<file path="config.mk">
export PLATFORM = asap7
export DESIGN_NAME = hssi_traffic_gen_mc
export DESIGN_NICKNAME = d
export VERILOG_FILES = /design/src/rtl/hssi_traffic_gen_mc.sv
export SDC_FILE = /design/constraint.sdc
export NUM_CORES = 2
export LEC_CHECK = 0
export BUFFER_PORTS_ARGS = -buffer_cell BUFx2_ASAP7_75t_R
export CORE_UTILIZATION = 40
export CORNER = WC
export DETAILED_ROUTE_END_ITERATION = 8
export SLEW_MARGIN = 20
export SYNTH_ARGS = -nofsm -noshare
export SYNTH_HDL_FRONTEND = slang
export SYNTH_SLANG_ARGS = --single-unit
</file>
<file path="constraint.sdc">
# times in ps, capacitances in fF
create_clock -name clk -period 936 [get_ports clk]
set_clock_uncertainty 20 [all_clocks]
set_input_delay 46.8 -clock clk [delete_from_list [all_inputs] [get_ports clk]]
set_output_delay 46.8 -clock clk [all_outputs]
set_load 2 [all_outputs]
</file>
<file path="src/rtl/hssi_traffic_gen_mc.sv">
// Multi-channel AXI-Stream packet generator for the HSSI loopback path.
// Each channel runs its own IDLE/LOAD/SEND/DONE sequencer with private length and data LFSRs.
module hssi_traffic_gen_mc #(
    parameter int          NUM_CH    = 4,
    parameter int          DATA_W    = 64,
    parameter int          LEN_W     = 14,
    parameter int          MIN_LEN   = 64,
    parameter logic [31:0] LFSR_SEED = 32'hACE1_2468
) (
    input  logic                         clk,
    input  logic                         rst_n,
    input  logic [NUM_CH-1:0]            cfg_start,
    input  logic [NUM_CH-1:0]            cfg_stop,
    input  logic [NUM_CH*32-1:0]         cfg_num_pkt,
    input  logic [NUM_CH-1:0]            cfg_len_type,
    input  logic [NUM_CH-1:0]            cfg_pattern,
    input  logic [NUM_CH*LEN_W-1:0]      cfg_pkt_len,
    output logic [NUM_CH-1:0]            tx_tvalid,
    output logic [NUM_CH*DATA_W-1:0]     tx_tdata,
    output logic [NUM_CH*(DATA_W/8)-1:0] tx_tkeep,
    output logic [NUM_CH-1:0]            tx_tlast,
    input  logic [NUM_CH-1:0]            tx_tready,
    output logic [NUM_CH-1:0]            st_busy,
    output logic [NUM_CH-1:0]            st_done,
    output logic [NUM_CH*32-1:0]         st_pkt_cnt
);

    localparam int          BYTES        = DATA_W / 8;
    localparam int          LW1          = LEN_W + 1;
    localparam logic [31:0] LEN_SEED_XOR = 32'h5A5A_5A5A;

    typedef enum logic [1:0] {
        S_IDLE,
        S_LOAD,
        S_SEND,
        S_DONE
    } state_t;

    // x^32 + x^22 + x^2 + x + 1, shifting toward the MSB
    function automatic logic [31:0] lfsr_step(input logic [31:0] s);
        return {s[30:0], s[31] ^ s[21] ^ s[1] ^ s[0]};
    endfunction

    for (genvar c = 0; c < NUM_CH; c++) begin : g_ch
        localparam logic [31:0] DATA_SEED = LFSR_SEED ^ 32'(c);
        localparam logic [31:0] LEN_SEED  = DATA_SEED ^ LEN_SEED_XOR;

        state_t            state_q, state_d;
        logic [31:0]       num_pkt_q, pkt_cnt_q, len_lfsr_q, data_lfsr_q;
        logic [LEN_W-1:0]  pkt_len_q, beats_q;
        logic              len_type_q, pattern_q, stop_q;
        logic [BYTES-1:0]  last_keep_q;
        logic [7:0]        byte_ofs_q;

        logic              start, stop, ready, valid, last_beat, hs, finish;
        logic [LEN_W-1:0]  base_len, rand_cap, new_len, new_beats, new_rem;
        logic [BYTES-1:0]  new_keep, tkeep;
        logic [DATA_W-1:0] tdata;

        assign start     = cfg_start[c];
        assign stop      = cfg_stop[c];
        assign ready     = tx_tready[c];
        assign valid     = (state_q == S_SEND);
        assign last_beat = (beats_q == LEN_W'(1));
        assign hs        = valid & ready;

        always_comb begin : len_calc
            base_len  = (pkt_len_q < LEN_W'(MIN_LEN)) ? LEN_W'(MIN_LEN) : pkt_len_q;
            rand_cap  = LEN_W'(MIN_LEN) + LEN_W'(len_lfsr_q[10:0]);
            new_len   = (len_type_q && (rand_cap < base_len)) ? rand_cap : base_len;
            new_beats = LEN_W'(({1'b0, new_len} + LW1'(BYTES - 1)) / LW1'(BYTES));
            new_rem   = new_len % LEN_W'(BYTES);
            new_keep  = '0;
            for (int unsigned j = 0; j < BYTES; j++) begin
                new_keep[j] = (new_rem == '0) || (LEN_W'(j) < new_rem);
            end
        end

        always_comb begin : fsm_next
            state_d = state_q;
            finish  = 1'b0;
            case (state_q)
                S_IDLE, S_DONE: if (start) state_d = S_LOAD;
                S_LOAD:         state_d = S_SEND;
                S_SEND: begin
                    if (hs && last_beat) begin
                        // a stop arriving on the tlast beat itself still ends the run
                        finish  = stop_q || stop ||
                                  ((num_pkt_q != '0) && (pkt_cnt_q + 32'd1 == num_pkt_q));
                        state_d = finish ? S_DONE : S_LOAD;
                    end
                end
                default:        state_d = S_IDLE;
            endcase
        end

        always_ff @(posedge clk or negedge rst_n) begin : state_reg
            if (!rst_n) state_q <= S_IDLE;
            else        state_q <= state_d;
        end

        always_ff @(posedge clk or negedge rst_n) begin : ctrl_regs
            if (!rst_n) begin
                num_pkt_q   <= '0;
                pkt_cnt_q   <= '0;
                pkt_len_q   <= '0;
                len_type_q  <= 1'b0;
                pattern_q   <= 1'b0;
                stop_q      <= 1'b0;
                beats_q     <= '0;
                last_keep_q <= '0;
                byte_ofs_q  <= '0;
                len_lfsr_q  <= LEN_SEED;
                data_lfsr_q <= DATA_SEED;
            end else begin
                case (state_q)
                    S_IDLE, S_DONE: begin
                        if (start) begin
                            num_pkt_q  <= cfg_num_pkt[c*32 +: 32];
                            pkt_len_q  <= cfg_pkt_len[c*LEN_W +: LEN_W];
                            len_type_q <= cfg_len_type[c];
                            pattern_q  <= cfg_pattern[c];
                            pkt_cnt_q  <= '0;
                            stop_q     <= 1'b0;
                        end
                    end
                    S_LOAD: begin
                        beats_q     <= new_beats;
                        last_keep_q <= new_keep;
                        byte_ofs_q  <= '0;
                        len_lfsr_q  <= lfsr_step(len_lfsr_q);
                        stop_q      <= stop_q | stop;
                    end
                    S_SEND: begin
                        stop_q <= stop_q | stop;
                        if (hs) begin
                            beats_q     <= beats_q - LEN_W'(1);
                            byte_ofs_q  <= byte_ofs_q + 8'(BYTES);
                            data_lfsr_q <= lfsr_step(data_lfsr_q);
                            if (last_beat) pkt_cnt_q <= pkt_cnt_q + 32'd1;
                        end
                    end
                    default: ;
                endcase
            end
        end

        always_comb begin : beat_out
            tdata = '0;
            tkeep = '0;
            if (valid) begin
                for (int unsigned j = 0; j < BYTES; j++) begin
                    tdata[8*j +: 8] = pattern_q ? data_lfsr_q[8*(j%4) +: 8]
                                                : byte_ofs_q + 8'(j);
                end
                tkeep = last_beat ? last_keep_q : '1;
            end
        end

        assign tx_tvalid[c]                   = valid;
        assign tx_tlast[c]                    = valid & last_beat;
        assign tx_tdata[c*DATA_W +: DATA_W]   = tdata;
        assign tx_tkeep[c*BYTES +: BYTES]     = tkeep;
        assign st_busy[c]                     = (state_q == S_LOAD) || (state_q == S_SEND);
        assign st_done[c]                     = (state_q == S_DONE);
        assign st_pkt_cnt[c*32 +: 32]         = pkt_cnt_q;
    end

endmodule

</file>
==> summary.md <==
| Metric | Value |
|---|---|
| Status | completed |
| CTS buffer count | between 40 and 50 |
| Crit Path Class | reg2reg |
| Sequential cell area fraction in the yosys report | roughly 43% |
| Post-layout min period | just under 900 ps |
| Worst r2r src | g_ch[1].pkt_cnt_q[3] |
| Drt pass-1 iters | 5 |
| DR WL M4 | between 1500 and 2000 um |
| CP Launch Type | flop |
| Clock sink count | 696 |
| CP cell instances | OR5x1, OR4x1, OR5x1, OR5x1, OR4x1, NOR2x1, AND2x2, XNOR2x2, XNOR2x2, OR4x1, AOI21x1 |
| Post-synthesis async set-or-reset flop share | 100% |
| Worst Max-Slew Pin Slew | approximately 290 ps |
| Synth-to-layout area growth | 25.3% |
| Vias in the first global route | ~45000 |
| Crit path required time | a little over 1000 ps |
| Syn. warnings | 1 |
| Remaining DRCs | 0 |
| Rows | roughly 150 |
| Max Fclk | between 1 and 1.5 GHz |
| Post-layout util | 50.4% |
| Total power | around 2.5 mW |
| PwrDens | roughly 3300 nW/um^2 |
| Final Hold Fails | 0 |
| Die width | around 41 um |
| Port bufs | 637 |
| Dpl cells | approximately 5900 |
| Max clock buf depth | 3 |
| Routed WL | around 17000 um |
| RSZ-0062 raised after global routing | no |
| Reg2reg end | g_ch[1].state_q[1] |
| Hold path depth | 6 |
| Global-route wire length before repair | ~25000 um |
| Total gr overflow | 0 |
| Mapped cell area | 619 sq um |
| Setup TNS | 0 ps |
| CTS tree | built |
| WP buf/inv | 0 |
| Die area | around 1700 sq um |
| DR WL M3 | approximately 8000 um |
| CP Capture Type | flop |
| N_diodes | 0 |
| DRT iter0 DRCs | about 1100 |
| Static leakage | 9060 nW |
| Hold Startpoint | cfg_num_pkt[101] |
| Yosys cell types | 44 |
| Vias/cell | between 7 and 8 |
| Top FF cell, synth | DFFASRHQNx1 |
| Avg Cell Area, Syn | 0.140 sq um |
| CP max-delay cell | OR5x1 |
| Initial Util | between 40% and 50% |
| Vias | 50200 |
| Worst reg-to-reg setup slack | about 42 ps |
| # IOs | between 600 and 700 |
| Die H | roughly 41 um |
| Largest fanout on the critical path | 6 |
| VDD IR max | approximately 0.0021 V |
| Synth Register Bits | between 600 and 700 |
| Min setup slack post-route | 42.3 ps |
| Cells after Synth | 4437 |
| Pre-CTS setup slack | 49.0 ps |
| Slew headroom | a little under 9% |
| Pin count of the biggest net entering global routing | ~80 |
| Worst R2R Path Depth | 11 |
| Post-DRT Antenna Nets | 0 |
| Avg WL per Cell | between 2 and 2.5 um |
| Clk slew on worst S/H paths | around 27 ps |
| Root buf cell | BUFx8 |
| GR Util All Layers | between 10 and 15% |
| Max Cap Violations | 0 |
| Skew-Pair Late Insertion Delay | roughly 150 ps |
| Fin crit share | between 90% and 100% |
| Final std cells w/o fill | roughly 6900 |
| DRT M2 WL | 6230 um |
| GP Congestion | 0.594 |
| Final setup violating endpoints | 0 |
| CP peak stage delay | 109 ps |
| Critical path arrival | 988 ps |
| H-tree lvl count | 2 |
| Hold Path End | g_ch[3].num_pkt_q[5] |
| Max-slew violation count | 0 |
| Layout cell share with drive strength beyond 1 | between 40% and 50% |
| Fin nets | 6677 |
| Top delay family on crit path | simple AND/OR/NAND/NOR gates |
| Post-CTS Setup Bufs | 0 |
| Dpl hpwl | approximately 12000 um |
| Core area | ~1500 sq um |
| Min-Delay Path Class | in2reg |
## sequential cells by signal (all words and copies together), names as in the netlist
register and flops:
g_ch.num_pkt_q 128, g_ch.len_lfsr_q 128, g_ch.pattern_q 4, g_ch.stop_q 4, g_ch.data_lfsr_q 128, g_ch.pkt_len_q 56
g_ch.len_type_q 4, g_ch.pkt_cnt_q 128, g_ch.beats_q 56, g_ch.byte_ofs_q 20, g_ch.last_keep_q 32, g_ch.state_q 8
## through the flow
step	instance area, sq um	hold WS [ps]
global placement	687	54.0
finish	776	12.6
global route	776	0.590
CTS	774	0.0335
floorplan	649	-16.0
detailed placement	687	53.9
## synthesized netlist by cell type (2+ instances only)
library cell	instances	area, sq um
OR2x2	62	5.42
AO211x2	2	0.467
AO221x1	16	2.33
NOR3x1	5	0.802
AO32x1	41	4.78
INVx1	397	17.4
AND5x1	39	4.55
OA22x2	8	1.17
XOR2x2	87	14.0
OA21x2	399	40.7
OR3x1	141	12.3
DFFASRHQNx1	696	264
AOI21x1	203	23.7
OR5x1	31	3.62
OA211x2	52	6.07
OA31x2	3	0.656
AOI221x1	8	1.63
BUFx2	404	29.5
XNOR2x1	3	0.525
AO22x1	16	2.10
XNOR2x2	198	31.8
OR4x1	53	5.41
AND3x1	227	19.9
OAI22x1	14	2.04
NOR2x1	316	27.6
FAx1	3	0.612
NAND2x1	221	19.3
AND4x1	62	6.33
AOI22x1	8	1.17
BUFx3	5	0.437
AND2x2	104	9.10
AO21x1	456	39.9
AOI211x1	17	2.97
NAND3x1	3	0.481
MAJx2	2	0.262
AO31x2	2	0.467
OAI21x1	126	14.7
## worst max-delay path by stage
stage                               to             startpoint  depth (start not counted)
global route        g_ch[2].beats_q[8]  g_ch[2].len_lfsr_q[8]                         12
finish              g_ch[1].state_q[1]   g_ch[1].pkt_cnt_q[3]                         11
CTS                 g_ch[1].state_q[1]   g_ch[1].pkt_cnt_q[3]                         11
floorplan           g_ch[2].state_q[1]   g_ch[2].pkt_cnt_q[2]                         14
global placement    g_ch[1].state_q[1]   g_ch[1].pkt_cnt_q[3]                         11
detailed placement  g_ch[1].state_q[1]   g_ch[1].pkt_cnt_q[3]                         11
## worst min-delay path: cells and delay by family
family                 cells  cell delay, ps
buffers and inverters      5             132
AO/OA/AOI/OAI              1              30
## layout make-up
| type | instances | area [sq um] |
|---|---|---|
| Clock buffer | 67 | 17.4 |
| Clock inverter | 14 | 1.59 |
| Fill cell | 7883 | 764 |
| Inverter | 397 | 17.4 |
| Multi-Input combinational cell | 2934 | 308 |
| Sequential cell | 696 | 264 |
| Tap cell | 363 | 10.6 |
| Tie cell | 696 | 30.4 |
| Timing Repair Buffer | 1699 | 126 |
## metal layers
metal | part of all wire [%] | global-route usage, % | up-vias
M1 | - | - | 18400
M5 | 2.9 | 2.15 | 2
M2 | 37 | 27.0 | 28300
M3 | 48 | 22.8 | 3122
M6 | 0 | 0 | 0
M4 | 12 | 3.70 | 454
M7 | 0 | 0 | -
## report_power, final
part	leakage [nW]	internal, mW	total, mW	switching, mW
Sequential	1760	0.738	0.872	0.133
Clock	395	0.312	0.573	0.261
Combinational	6900	0.560	1.09	0.518
## cells by family (layout without fill, tap and decap cells)
kind of cell | count (synthesis) | count (layout) | share of synthesized area, %
adder cells (fa/ha/maj) | 5 | 5 | 0.141
flip-flops | 696 | 696 | 42.6
XOR/XNOR | 288 | 288 | 7.47
other | 1 | 696 | 0.00707
AND/OR/NAND/NOR | 1265 | 1265 | 18.6
AO/OA/AOI/OAI | 1376 | 1376 | 23.5
buffers and inverters | 806 | 2177 | 7.63
## cells in the final DEF, fill, tap and decap left out, drive strengths merged, types with 5 or more instances in the layout
cell          n
AO22         16
AND4         62
AOI21       203
OR5          31
XNOR2       201
AO221        16
OA22          8
OR4          53
OA21        399
AOI221        8
NOR3          5
AND5         40
AOI211       17
OR2          62
TIEHI       696
OAI22        14
OAI21       126
AO21        457
AND3        227
AND2        104
NOR2        316
DFFASRHQN   696
BUF        1766
AO32         41
AOI22         8
OR3         141
INV         410
OA211        52
XOR2         87
NAND2       221
## timing repair
item	4_1_cts	5_1_grt
hold buffers	926	0
endpoints found under the hold margin	292	0
setup endpoints to repair	0	0
(Power assumes the default switching activity.)
